`config.mk`:
```
export PLATFORM = asap7
export DESIGN_NAME = fifo_tx_unpack
export DESIGN_NICKNAME = d
export VERILOG_FILES = /design/src/rtl/fifo_tx_unpack.sv
export SDC_FILE = /design/constraint.sdc
export NUM_CORES = 1
export LEC_CHECK = 0
export ABC_AREA = 1
export CAP_MARGIN = 25
export CORE_MARGIN = 3
export CORE_UTILIZATION = 65
export CORNER = TC
export CTS_CLUSTER_SIZE = 12
export DETAILED_ROUTE_END_ITERATION = 8
export DONT_BUFFER_PORTS = 1
export GPL_TIMING_DRIVEN = 1
export PLACE_DENSITY = 0.85
export SLEW_MARGIN = 20
export SYNTH_ARGS = -nofsm -noshare
export SYNTH_HDL_FRONTEND = slang
export SYNTH_SLANG_ARGS = --single-unit
```
`constraint.sdc`:
```
# times in ps, capacitances in fF
create_clock -name clk -period 680 [get_ports clk]
set_clock_uncertainty 20 [all_clocks]
set_input_delay 34 -clock clk [delete_from_list [all_inputs] [get_ports clk]]
set_output_delay 34 -clock clk [all_outputs]
set_load 2 [all_outputs]
```
`src/rtl/fifo_tx_unpack.sv`:
```
// TX word FIFO feeding a byte unpacker toward the QSPI FSM.
// Define FIFO_TX_BSWAP_EN for MSB-first byte order.
module fifo_tx_unpack #(
  parameter int WIDTH = 32,
  parameter int DEPTH = 4
) (
  input  logic             clk,
  input  logic             reset,
  input  logic             wr_en_i,
  input  logic [WIDTH-1:0] wr_data_i,
  output logic             full_o,
  output logic             empty_o,
  output logic [7:0]       level_o,
  output logic             byte_valid_o,
  output logic [7:0]       byte_o,
  input  logic             byte_ready_i,
  input  logic             flush_i,
  output logic             busy_o,
  output logic             overflow_o,
  input  logic             clr_err_i
);

  localparam int BYTES = WIDTH / 8;
  localparam int AW = (DEPTH > 1) ? $clog2(DEPTH) : 1;
  localparam int IW = (BYTES > 1) ? $clog2(BYTES) : 1;
  localparam logic [IW-1:0] LAST = IW'(BYTES - 1);

  localparam logic [0:0] S_EMPTY = 1'b0;
  localparam logic [0:0] S_HOLD  = 1'b1;

  logic [WIDTH-1:0] mem [DEPTH];
  logic [AW-1:0]    wr_ptr;
  logic [AW-1:0]    rd_ptr;
  logic [7:0]       level;
  logic [0:0]       state;
  logic [WIDTH-1:0] hold;
  logic [IW-1:0]    idx;
  logic [7:0]       byte_sel;

  logic push;
  logic pop;
  logic hs;
  logic last;

  assign full_o  = (level == 8'(DEPTH));
  assign empty_o = (level == 8'd0);
  assign level_o = level;

  assign byte_valid_o = (state == S_HOLD);
  assign busy_o       = !empty_o | byte_valid_o;

  assign push = wr_en_i & !full_o;
  assign hs   = byte_valid_o & byte_ready_i;
  assign last = hs & (idx == LAST);
  assign pop  = !empty_o & ((state == S_EMPTY) | last);

  always_ff @(posedge clk) begin
    if (push && !flush_i) mem[wr_ptr] <= wr_data_i;
  end

  always_ff @(posedge clk or posedge reset) begin
    if (reset) begin
      wr_ptr <= '0;
      rd_ptr <= '0;
      level  <= '0;
    end else if (flush_i) begin
      wr_ptr <= '0;
      rd_ptr <= '0;
      level  <= '0;
    end else begin
      if (push) wr_ptr <= wr_ptr + 1'b1;
      if (pop)  rd_ptr <= rd_ptr + 1'b1;
      if (push && !pop)      level <= level + 8'd1;
      else if (pop && !push) level <= level - 8'd1;
    end
  end

  // Clear beats a same-cycle overflowing push.
  always_ff @(posedge clk or posedge reset) begin
    if (reset)              overflow_o <= 1'b0;
    else if (clr_err_i)     overflow_o <= 1'b0;
    else if (wr_en_i && full_o) overflow_o <= 1'b1;
  end

  always_ff @(posedge clk or posedge reset) begin
    if (reset) begin
      state <= S_EMPTY;
      hold  <= '0;
      idx   <= '0;
    end else if (flush_i) begin
      state <= S_EMPTY;
      hold  <= '0;
      idx   <= '0;
    end else if (pop) begin
      state <= S_HOLD;
      hold  <= mem[rd_ptr];
      idx   <= '0;
    end else if (last) begin
      state <= S_EMPTY;
      idx   <= '0;
    end else if (hs) begin
      idx <= idx + 1'b1;
    end
  end

  always_comb begin
    byte_sel = 8'h00;
`ifdef FIFO_TX_BSWAP_EN
    byte_sel = hold[WIDTH-1-8*int'(idx) -: 8];
`else
    byte_sel = hold[8*int'(idx) +: 8];
`endif
  end

  assign byte_o = byte_valid_o ? byte_sel : 8'h00;

endmodule

```
# Word level (Yosys, flattened, before mapping)

Memory sizes are Yosys's and may differ from the RTL's.
Index checks and enable logic that the tools add are counted.

Bits in registers: 48
Output and inout bits: 21
RAM bits: 128
Memories kept: 1

Memory list:

| memory | words | width | rd ports | clocked after memory_dff | wr ports | line | text |
|---|---|---|---|---|---|---|---|
| mem    | 4     | 32    | 1        | 0                        | 1        | 31   | `logic [WIDTH-1:0] mem [DEPTH];` |

Reduce and logical (&&, ||, !) cells: 16
Mux-type cells: 21
Shift operators: 1
Bitwise logic cells: 7
Eq/ne operators: 2
Add/sub/neg operators: 5

Operator list:

| kind                  | count |
|---|---|
| $mux W32              | 2 |
| $mux W8               | 4 |
| $shiftx A32 B6 Y8     | 1 |
| $mux W2               | 8 |
| $add A8 B1 Y8 const B | 1 |
| $eq A8 B3 Y1 const B  | 1 |
| $logic_not A8 Y1      | 1 |
| $sub A8 B1 Y8 const B | 1 |
| $mux W1               | 7 |
| $add A2 B1 Y2 const B | 3 |
| $reduce_bool A2 Y1    | 3 |
| $reduce_bool A3 Y1    | 2 |
| $logic_not A1 Y1      | 5 |
| $and A1 B1 Y1         | 4 |
| $logic_and A1 B1 Y1   | 4 |
| $reduce_bool A4 Y1    | 1 |
| $eq A2 B2 Y1 const B  | 1 |
| $or A1 B1 Y1          | 2 |
| $not A1 Y1            | 1 |

# Longest topological paths before layout

Gate-level depths: netlist of the first run.

Word-level depth: 8
Depth in mapped cells: 14

# Least setup slack after synthesis of the first run

No wires, ideal clock.

Kind: reg-to-reg
Start point: register level[0] (netlist: level_o[0])
End point: register level[4] (netlist: level_o[4])
Required time: 641.1 ps
Path slack: 306.8 ps
Clock period less this slack: 373.2 ps
Path buffers: 0
Arrival time: 334.3 ps
Stages on the path, launching flop included: 10
Path through: DFFASRHQNx1 NAND2x2 NOR2x2 AOI21x1 NOR2x2 FAx1 NAND3x2 NAND2x2 XOR2x1 AO21x2

Word-level cells in the longest chain between the ends: 7
Elaborated cells between the ends (all ways): 16
Classes of those cells: add/sub: 2; eq/ne: 1; mux: 3; bitwise: 2; reduce/logical: 8

Ends and longest elaborated chain:

| element                                                               | line | text |
|---|---|---|
| from (decl)                                                           | 34   | `logic [7:0] level;` |
| from (signal assigned)                                                | 73   | `if (push && !pop) level <= level + 8'd1;` |
| from (signal assigned)                                                | 74   | `else if (pop && !push) level <= level - 8'd1;` |
| parallel branches: the longest is 7 deep, another holds $sub A8 B1 Y8 | -    |  |

Parallel ways; which one is timed is not known. The select of a mux whose other input is x is not followed.
A chain may end at the register's enable or synchronous reset.

# Worst setup path in the final report of the first run

Start point: register idx[0]
End point: register hold[15]

Word-level cells in the longest chain between the ends: 5

Ends and longest elaborated chain:

| element                             | line | text |
|---|---|---|
| from (decl)                         | 37   | `logic [IW-1:0] idx;` |
| from (signal assigned)              | 102  | `idx <= idx + 1'b1;` |
| $eq A2 B2 Y1                        | 54   | `assign last = hs & (idx == LAST);` |
| $and A1 B1 Y1                       | 54   |  |
| $or A1 B1 Y1                        | 55   | `assign pop = !empty_o & ((state == S_EMPTY) \| last);` |
| $and A1 B1 Y1                       | 55   |  |
| $reduce_bool A2 Y1 (no source line) | -    |  |
| to (signal assigned)                | 96   | `hold <= mem[rd_ptr];` |
| to (decl)                           | 36   | `logic [WIDTH-1:0] hold;` |

No other way between the ends.

==> results of run 1 <==
[cell usage after synthesis (2+ instances only)]
cell	number	share of area, %
NOR2x2	4	0.49
OR4x1	2	0.17
AO32x1	2	0.20
AOI21x1	13	1.3
INVx2	3	0.15
OAI21x1	41	4.0
XNOR2x1	2	0.30
AND3x1	11	0.81
BUFx2	43	2.6
XOR2x2	2	0.27
DFFHQNx1	128	31
XOR2x1	2	0.30
INVx1	28	1.0
BUFx6f	8	0.98
OA21x2	70	6.0
NAND2x2	3	0.37
AO21x2	3	0.26
OR2x2	2	0.15
AO21x1	262	19
NAND3x1	4	0.54
NOR2x1	73	5.4
BUFx3	10	0.74
DFFASRHQNx1	48	15
AND2x2	2	0.15
NAND2x1	90	6.6
[metal layers]
| layer | vias to the layer above | routed length [um] | GRT usage, % |
|---|---|---|---|
| M1 | 3330 | - | - |
| M2 | 4718 | 858 | 16.52 |
| M3 | 575 | 1295 | 16.69 |
| M4 | 65 | 279 | 2.218 |
| M5 | 0 | 83 | 2.291 |
| M6 | 0 | 0 | 0 |
| M7 | - | 0 | 0 |
[cell families after synthesis]
group                      after synthesis
AOI/OAI and AO/OA                      393
and+or+nand+nor                        193
DFF                                    176
buffers and inverters                   94
xor gates and xnor gates                 6
adders and majority gates                1
other                                    1
[registers in the layout, summed over array words and instances (netlist names)]
name / count
mem: 128
idx: 2
byte_valid_o: 1
hold: 32
level_o: 8
overflow_o: 1
rd_ptr: 2
wr_ptr: 2
[metrics by stage]
step	hold slack, ps	util, %
6_report	2.218	78.88
5_1_grt	-0.09663	78.88
4_1_cts	-49.57	78.26
3_5_place_dp	9.264	67.05
3_3_place_gp	9.114	67.05
2_1_floorplan	8.614	-
[cells in the final DEF, fill, tap and decap left out, types with 5 or more instances in the layout]
| cell | count |
|---|---|
| AO21x1 | 262 |
| BUFx2 | 213 |
| DFFHQNx1 | 128 |
| NAND2x1 | 90 |
| NOR2x1 | 73 |
| OA21x2 | 70 |
| DFFASRHQNx1 | 48 |
| TIEHIx1 | 48 |
| OAI21x1 | 41 |
| INVx1 | 26 |
| BUFx10 | 16 |
| AOI21x1 | 13 |
| AND3x1 | 11 |
| BUFx3 | 11 |
| BUFx4f | 6 |
| INVx2 | 5 |
| INVx3 | 5 |
[power by group through the flow]
stage	clock network [mW]	logic (mW)	registers (mW)
global route	0.263	0.708	0.617
CTS	0.253	0.669	0.609
floorplan	0	0.557	0.600
detailed placement	0	0.590	0.618
global placement	0	0.579	0.615
finish	0.253	0.679	0.611
[repair_timing]
item                      CTS  global route
hold endpoints to repair  192            54
resized for setup           0             0
hold buffers              200            11
[final cells by class]
cell class                 count  area, um^2
clock buffer                  26       4.651
timing repair buffer         224       16.64
fill                         789       37.57
inverter                      33       1.589
multi-input combinational    593       56.25
clock inverter                 6      0.7144
tap                           98       2.858
sequential                   176       55.52
tie                           48       2.100
[how the worst max path moves through the flow]
stage | depth (start not counted) | slack, ps | endpoint
3_5_place_dp | 8 | 229 | hold[19]
6_report | 8 | 219 | hold[15]
3_3_place_gp | 8 | 243 | hold[13]
4_1_cts | 8 | 228 | hold[15]
2_1_floorplan | 9 | 307 | level_o[4]
5_1_grt | 8 | 203 | hold[11]
[critical path, stage by stage, from the launching register on]
cell and delay (ps):
DFFASRHQNx1 114, NOR2x2 34, AOI21x1 22, INVx1 15, NAND2x1 47, NOR2x1 26
INVx1 107, AO21x1 43, OAI21x1 12
==> flow_metrics.tcl, run 1 <==
set metrics [dict create \
    max_cap_viol_count 0 \
    cellPowerDensity_nw_per_um2 11000 \
    synth_cells 864 \
    finalSetupViolCount 0 \
    die-area_um2 380.4 \
    clock_path_buffers 2 \
    startpoint "idx[0]" \
    worst_slack_ps 219.5 \
    tightest_slew_ps 248.0 \
    synthesis.area_um2 118.6 \
    status "completed" \
    grt_setup_unrepaired "no" \
    dr_total_vias 8688 \
    min_to "wr_ptr[0]" \
    ys_ff_latch 176 \
    io_buffers 0 \
    hold_viol 0 \
    synth_xor_area_share_pct 0.8609 \
    clk_latency_ps 86 \
    p_int_mw 1.004 \
    r2r_slack_ps 219 \
    crit_path_end_kind "flop" \
    cts_tree "done" \
    grt_overflow 0 \
    critPathRequiredTime_ps 735 \
    cts_buffers 17 \
    path_class "reg -> reg" \
    area_delta_synth_final_pct 18.36 \
    fin_setup_tns_ps 0 \
    synth_simple_gate_area_share_pct 15.03 \
    critPathLaunchType "flop" \
    finalPower_mw 1.543 \
    avgSynthCellArea_um2 0.1372 \
    yosysWarnings 1 \
    postCtsSetupRepairBufs 0 \
    min_path_cells 4 \
    ys_async_sr_fraction_pct 27.27 \
    reg2reg_from "idx[0]" \
    synth_compound_area_share_pct 31.39 \
    hold_path_class "in -> reg" \
    nets 1132 \
    cts-root-buf "BUFx4" \
    grt_pass1_wl_um 3970 \
    post-route-cell-area_um2 140.3 \
    power.switching_uw 538.4 \
    layout_min_cycle_time_ps 460.5 \
    finalCritPeriodShare_pct 67.73 \
    drive_gt1_share_pct 31.65 \
    ys_seq_area_share_pct 46.83 \
    drt_iter0_drc 187 \
    wl_per_cell_um 2.091 \
    worst-r2r-cell-count 8 \
    synth_comb_area_leader "compound AO/OA/AOI/OAI gates" \
    final_cells 1204 \
    initial_core_util_pct 66.64 \
    dpl.hpwl_um 1544 \
    die_w_um 19.50 \
    pre_cts_ws_ps 229.1 \
    worstPathMaxFanout 32 \
    grt_usage_pct 7.813 \
    report.final.slew_viol_count 0 \
    postPlaceCellArea_um2 119.3 \
    core_area_um2 177.9 \
    leakage_nw 110.4 \
    first_pass_iters 4 \
    r2r-end "hold[15]" \
    yosysUniqueCellTypes 33 \
    seqPwrFrac_pct 39.6 \
    finalWirelength_um 2517 \
    arrival_ps 515 \
    drc 0 \
    p_comb_share_pct 44.0 \
    die_y_um 19.50 \
    gp_congestion 0.5589 \
    swShare_pct 34.89 \
    clkTransAtPathRegs_ps 15 \
    cts_sinks 176 \
    pin_count 59 \
    synthFlopType "DFFHQNx1" \
    ant_nets 0 \
    grt_max_degree 67 \
    clock.fmax_ghz 2.171 \
    rows 49 \
    placedCellCount 959 \
    maxSlewHeadroom_pct 22.51 \
    synthAdderAreaFrac_pct 0.1722 \
    grt_pass1_vias 8141 \
    htreeDepth 4 \
    peakVddDrop_v 0.003456 \
    hold_start "wr_en_i" \
    viasPerCell 7.216 \
    antennaDiodeCount 0 \
    power_frac_clock_pct 16.4 \
]
Note: power is estimated with default switching activity, not from simulation.
==> run 2: changes to the inputs <==
- ABC_AREA: 1 -> 0
- CORE_UTILIZATION: 65 -> 57
- PLACE_DENSITY: 0.85 -> 0.79
- clock period: 680 -> 380 ps (I/O delays scaled with it)
==> run 2 against run 1 <==
The flow now finishes with violations (max-slew violations, negative setup slack). Synthesized cell count rose by 11%. Sequential share of layout area fell by 2.2 points. Final cell count up 9.5%. Clock-buffer cell count is 3 lower. Flip-flop and latch count stayed put. Critical path depth decreased by 3.
==> flow_metrics.tcl, run 2 <==
set metrics [dict create \
    drc 0 \
    hold_viol 0 \
    report.final.slew_viol_count 76 \
    core_area_um2 209.4 \
    htreeDepth 4 \
    layout_min_cycle_time_ps 421.0 \
    area_delta_synth_final_pct 20.85 \
    synth_xor_area_share_pct 0.5215 \
    clock.fmax_ghz 2.375 \
    worstPathMaxFanout 131 \
    hold_start "byte_ready_i" \
    finalPower_mw 3.001 \
    swShare_pct 34.27 \
    wl_per_cell_um 1.833 \
    synthAdderAreaFrac_pct 0.1659 \
    pin_count 59 \
    drt_iter0_drc 283 \
    power.switching_mw 1.029 \
    grt_overflow 0 \
    synthFlopType "DFFHQNx1" \
    clk_latency_ps 86 \
    hold_path_class "in -> reg" \
    tightest_slew_ps 410.1 \
    cellPowerDensity_nw_per_um2 20190 \
    first_pass_iters 4 \
    largest_reg_flops 128 \
    critPathLaunchType "flop" \
    grt_max_degree 132 \
    grt_setup_unrepaired "no" \
    finalCritPeriodShare_pct 110.8 \
    drive_gt1_share_pct 32.51 \
    clock_path_buffers 2 \
    io_buffers 0 \
    die_w_um 20.69 \
    gp_congestion 0.5361 \
    synth.most_common_cell "AO21x1" \
    synth_compound_area_share_pct 23.78 \
    fin_setup_tns_ps -435.8 \
    die_y_um 20.69 \
    startpoint "rd_ptr[0]" \
    fillers 1019 \
    cts_tree "done" \
    violations "max-slew violations, negative setup slack" \
    synth_simple_gate_area_share_pct 22.12 \
    die-area_um2 428.1 \
    p_int_mw 1.973 \
    dr_total_vias 8813 \
    clkTransAtPathRegs_ps 19 \
    nets 1238 \
    cts_sinks 176 \
    ys_async_sr_fraction_pct 27.27 \
    worst_slack_ps -40.99 \
    viasPerCell 6.687 \
    power_frac_clock_pct 17.2 \
    maxSlewHeadroom_pct -28.15 \
    max_cap_viol_count 0 \
    seqPwrFrac_pct 38.3 \
    status "finished, violations left" \
    finalWirelength_um 2416 \
    leakage_nw 115.3 \
    peakVddDrop_v 0.008822 \
    synth.top_cell.area_share_pct 30.34 \
    ys_ff_latch 176 \
    rows 53 \
    antennaDiodeCount 0 \
    seq_area_um2 55.52 \
    ant_nets 0 \
    path_class "reg -> reg" \
    grt_pass1_wl_um 3881 \
    cts_buffers 17 \
    synth_cells 957 \
    avgSynthCellArea_um2 0.1285 \
    netlist_top_cells_count "181 x AO21x1, 150 x NOR2x1, 128 x DFFHQNx1, 100 x INVx1, 88 x NAND2x1" \
    yosysUniqueCellTypes 37 \
    synth_comb_area_leader "compound AO/OA/AOI/OAI gates" \
    ys_seq_area_share_pct 45.13 \
    p_comb_share_pct 44.5 \
    layout.cells.most_common "BUFx2" \
    most-common-layout-cells "220 x BUFx2, 181 x AO21x1, 149 x NOR2x1, 128 x DFFHQNx1, 99 x INVx1" \
    finalSetupViolCount 20 \
    arrival_ps 465 \
    grt_usage_pct 6.744 \
    critPathRequiredTime_ps 424 \
    crit_path_end_kind "flop" \
    regMostFlops "mem" \
    initial_core_util_pct 58.74 \
    cts-root-buf "BUFx4" \
    dpl.hpwl_um 1464 \
    yosysTopAreaCell "DFFHQNx1" \
    grt_pass1_vias 8050 \
    yosysWarnings 1 \
    synthesis.area_um2 123.0 \
    reg2reg_from "rd_ptr[0]" \
    synth.area.top_cells "DFFHQNx1 30%, DFFASRHQNx1 15%, AO21x1 13%, NOR2x1 11%, OA211x2 7.8%" \
    multi_input_area_um2 57.36 \
]
[run 2: cell types whose count changed in the layout (fill, tap and decap cells not counted), sizes merged, moves of 5 or more]
cell,previous run,this run
OA21,70,10
OR3,1,23
OAI21,41,3
INV,38,108
AND3,11,26
NAND2,93,88
AOI21,13,6
OA211,0,82
NOR2,77,150
BUF,250,273
AO21,265,183
[run 2: power groups by stage]
stage | logic [mW] | registers [mW] | clock network (mW)
finish | 1.33 | 1.15 | 0.517
global placement | 1.20 | 1.17 | 0
global route | 1.40 | 1.16 | 0.534
detailed placement | 1.22 | 1.17 | 0
CTS | 1.31 | 1.15 | 0.519
floorplan | 1.11 | 1.15 | 0
[run 2: metrics by stage]
stage	instances	utilization, %	worst slack (ps)	hold WS, ps	instance area (um^2)
after floorplan	1004	-	-5.992	-4.003	125.1
after global placement	1065	60.08	27.39	-5.042	125.8
after detailed placement	1065	60.08	23.30	-4.513	125.8
after CTS	1315	70.82	14.26	0.5077	148.3
after global routing	1318	70.99	1.920	1.703	148.7
final	1318	70.99	-40.99	5.056	148.7
[run 2: logic make-up after synthesis]
| group | Yosys count |
|---|---|
| AO/OA/AOI/OAI | 294 |
| XOR/XNOR | 4 |
| adder cells (fa/ha/maj) | 1 |
| buffers and inverters | 176 |
| flip-flops | 176 |
| other | 1 |
| AND/OR/NAND/NOR | 305 |
[run 2: timing repair]
action | 4_1_cts | 5_1_grt
resized for setup | 0 | 2
setup buffers | 0 | 3
hold buffers | 218 | 0
endpoints found under the hold margin | 212 | 0
endpoints found under the setup margin | 0 | 8
[run 2: path summary, 6_finish.rpt]
path | endpoint | slack (ps) | cells past startpoint
setup / recovery | hold[5] | -41 | 5
hold reg to reg | mem[3][28] | 52 | 2
setup reg to reg | hold[5] | -41 | 5
hold / removal | idx[0] | 5 | 6
min in group asynchronous | level_o[2] | 10 | 5
max in group asynchronous | rd_ptr[1] | 276 | 5
[run 2: routing by layer]
metal  up-vias  wire length, um  part of all wire [%]  GRT usage, %
M1        3601                -                     -             -
M2        4679              946                    39         15.49
M3         470             1168                    48         13.42
M4          61              236                   9.8         2.164
M5           2               63                   2.6         1.617
M6           0                0                     0             0
M7           -                0                     0             0
[run 2: final cells by class]
cell class / count / share of cell area, %
inverter: 102 / 3.040
clock inverter: 9 / 1.049
timing repair buffer: 250 / 13.10
tie: 48 / 1.412
multi-input combinational: 604 / 38.58
clock buffer: 23 / 3.384
tap: 106 / 2.079
sequential: 176 / 37.35
[run 2: critical path, cell delays in order, from the launching register on]
cell and delay (ps):
DFFASRHQNx1 68, BUFx24 37, NAND2x1 63, OA211x2 37, OR3x1 23, AND3x1 26
==> run 3: changes to the inputs <==
- CORE_UTILIZATION: 57 -> 65
- PLACE_DENSITY: 0.79 -> 0.85
- clock period: 380 -> 542 ps (I/O delays scaled with it)
==> run 3 against run 2 <==
The run ends with negative hold slack unresolved. Final cell count grew 0.53%. Combinational power shrank 30%. Sequential share of layout area grew 0.062 points. Register-to-register slack gained 120 ps. Wire length grew 8.3%. Critical path depth grew 5. Flip-flop and latch count is the same. Largest power group unchanged.
==> flow_metrics.tcl, run 3 (synthesized netlist as in run 2, its figures left out) <==
set metrics [dict create \
    regMostFlops "mem" \
    layout.cells.most_common "BUFx2" \
    wl_m4_um 308 \
    final_cells 1325 \
    clock_path_buffers 2 \
    critPathRequiredTime_ps 585 \
    fin_util_pct 80.15 \
    die_y_um 19.76 \
    drc 0 \
    finalWirelength_um 2616 \
    post-route-cell-area_um2 148.4 \
    tightest_slew_ps 224.5 \
    nets 1251 \
    initial_core_util_pct 66.43 \
    ctsResizeCount 0 \
    postCtsSetupRepairBufs 0 \
    area_delta_synth_final_pct 20.65 \
    drive_gt1_share_pct 33.14 \
    pin_count 59 \
    placedCellCount 1048 \
    cellPowerDensity_nw_per_um2 14240 \
    max_cap_viol_count 0 \
    die-area_um2 390.3 \
    finalSetupViolCount 0 \
    hold_path_class "in -> async" \
    grt_setup_unrepaired "no" \
    finalCritPeriodShare_pct 84.57 \
    wl_per_cell_um 1.974 \
    grt_pass1_vias 8328 \
    pre_cts_ws_ps 90.27 \
    r2r_slack_ps 84 \
    routedLengthm2_um 919 \
    dr_total_vias 9231 \
    status "finished, violations left" \
    io_buffers 0 \
    htreeDepth 4 \
    peakVddDrop_v 0.004618 \
    postPlaceCellArea_um2 124.0 \
    ant_nets 0 \
    arrival_ps 501 \
    drt_iter0_drc 201 \
    leakage_nw 113.1 \
    hold_viol 9 \
    cts_sinks 176 \
    gp_congestion 0.5750 \
    rows 50 \
    worstPathMaxFanout 11 \
    fin_setup_tns_ps 0 \
    grt_pass1_wl_um 4075 \
    cts-root-buf "BUFx4" \
    largest_reg_flops 128 \
    violations "negative hold slack" \
    viasPerCell 6.967 \
    core_area_um2 185.2 \
    most-common-layout-cells "245 x BUFx2, 181 x AO21x1, 150 x NOR2x1, 128 x DFFHQNx1, 99 x INVx1" \
    fillers 857 \
    dpl.hpwl_um 1509 \
    hold_slack_ps -1.661 \
    clock.fmax_ghz 2.182 \
    grt_usage_pct 7.872 \
    path_class "reg -> reg" \
    critPathLaunchType "flop" \
    max_stage_delay_ps 87 \
    worstPathCellList "AND5x2, AO31x2, AO21x2, INVx2, FAx1, INVx1, AND5x1, AOI22x1, AOI21x1, OAI22x1" \
    crit_slowest_cell "DFFASRHQNx1" \
    first_pass_iters 4 \
    cts_tree "done" \
    seq_area_um2 55.52 \
    layout_min_cycle_time_ps 458.4 \
    clkTransAtPathRegs_ps 18 \
    grt_max_degree 55 \
    multi_input_area_um2 57.30 \
    clk_latency_ps 87 \
    finalPower_mw 2.114 \
    m3_length_um 1324 \
    report.final.slew_viol_count 0 \
    crit_path_end_kind "flop" \
    antennaDiodeCount 0 \
    grt_overflow 0 \
    die_w_um 19.76 \
    cts_buffers 17 \
    maxSlewHeadroom_pct 29.85 \
    worst-r2r-cell-count 10 \
    worst_slack_ps 83.65 \
]
run 3: changes by cell type in the layout (fill, tap and decap cells not counted), moves of 2 or more:
cell,before,now
BUFx2,220,245
BUFx3,24,16
BUFx6f,6,2
BUFx24,4,1
INVx3,3,0
INVx6,1,4
BUFx10,17,19
run 3: what timing repair did:
item	in CTS	in global routing
hold buffers	217	28
endpoints found under the setup margin	0	0
endpoints found under the hold margin	212	71
run 3: worst paths after layout:
path,startpoint,to
min in group clk,wr_data_i[7],mem[3][7]
hold / removal,reset,wr_ptr[0]
setup / recovery,level_o[5],level_o[6]
hold reg to reg,mem[1][13],mem[1][13]
max in group asynchronous,reset,hold[10]
setup reg to reg,level_o[5],level_o[6]
run 3: layout make-up:
cell class                      count  share of cell area, %
Clock buffer                       22                  3.055
Clock inverter                     10                  1.336
Inverter                          102                  3.036
Multi-Input combinational cell    604                  38.61
Sequential cell                   176                  37.41
Tap cell                          100                  1.965
Tie cell                           48                  1.415
Timing Repair Buffer              263                  13.17
run 3: worst max-delay path: cells and delay by family, from the launching register on:
| kind | cells | cell delay, ps |
|---|---|---|
| AO/OA/AOI/OAI | 5 | 140 |
| adder cells (fa/ha/maj) | 1 | 42 |
| AND/OR/NAND/NOR | 2 | 88 |
| flip-flops | 1 | 87 |
| buffers and inverters | 2 | 54 |
run 3: report_power, final:
group,leakage (nW),total [mW],switching [mW],internal [mW]
Combinational,67.9,0.937,0.434,0.503
Sequential,36.7,0.823,0.150,0.673
Clock,8.50,0.353,0.165,0.188
Total,113,2.11,0.749,1.36
run 3: routing by layer:
layer	global-route usage, %	part of all wire, %	vias up
M6	0	0	0
M7	0	0	-
M5	1.724	2.4	0
M1	-	-	3627
M3	16.21	51	593
M4	2.820	12	52
M2	17.37	35	4959
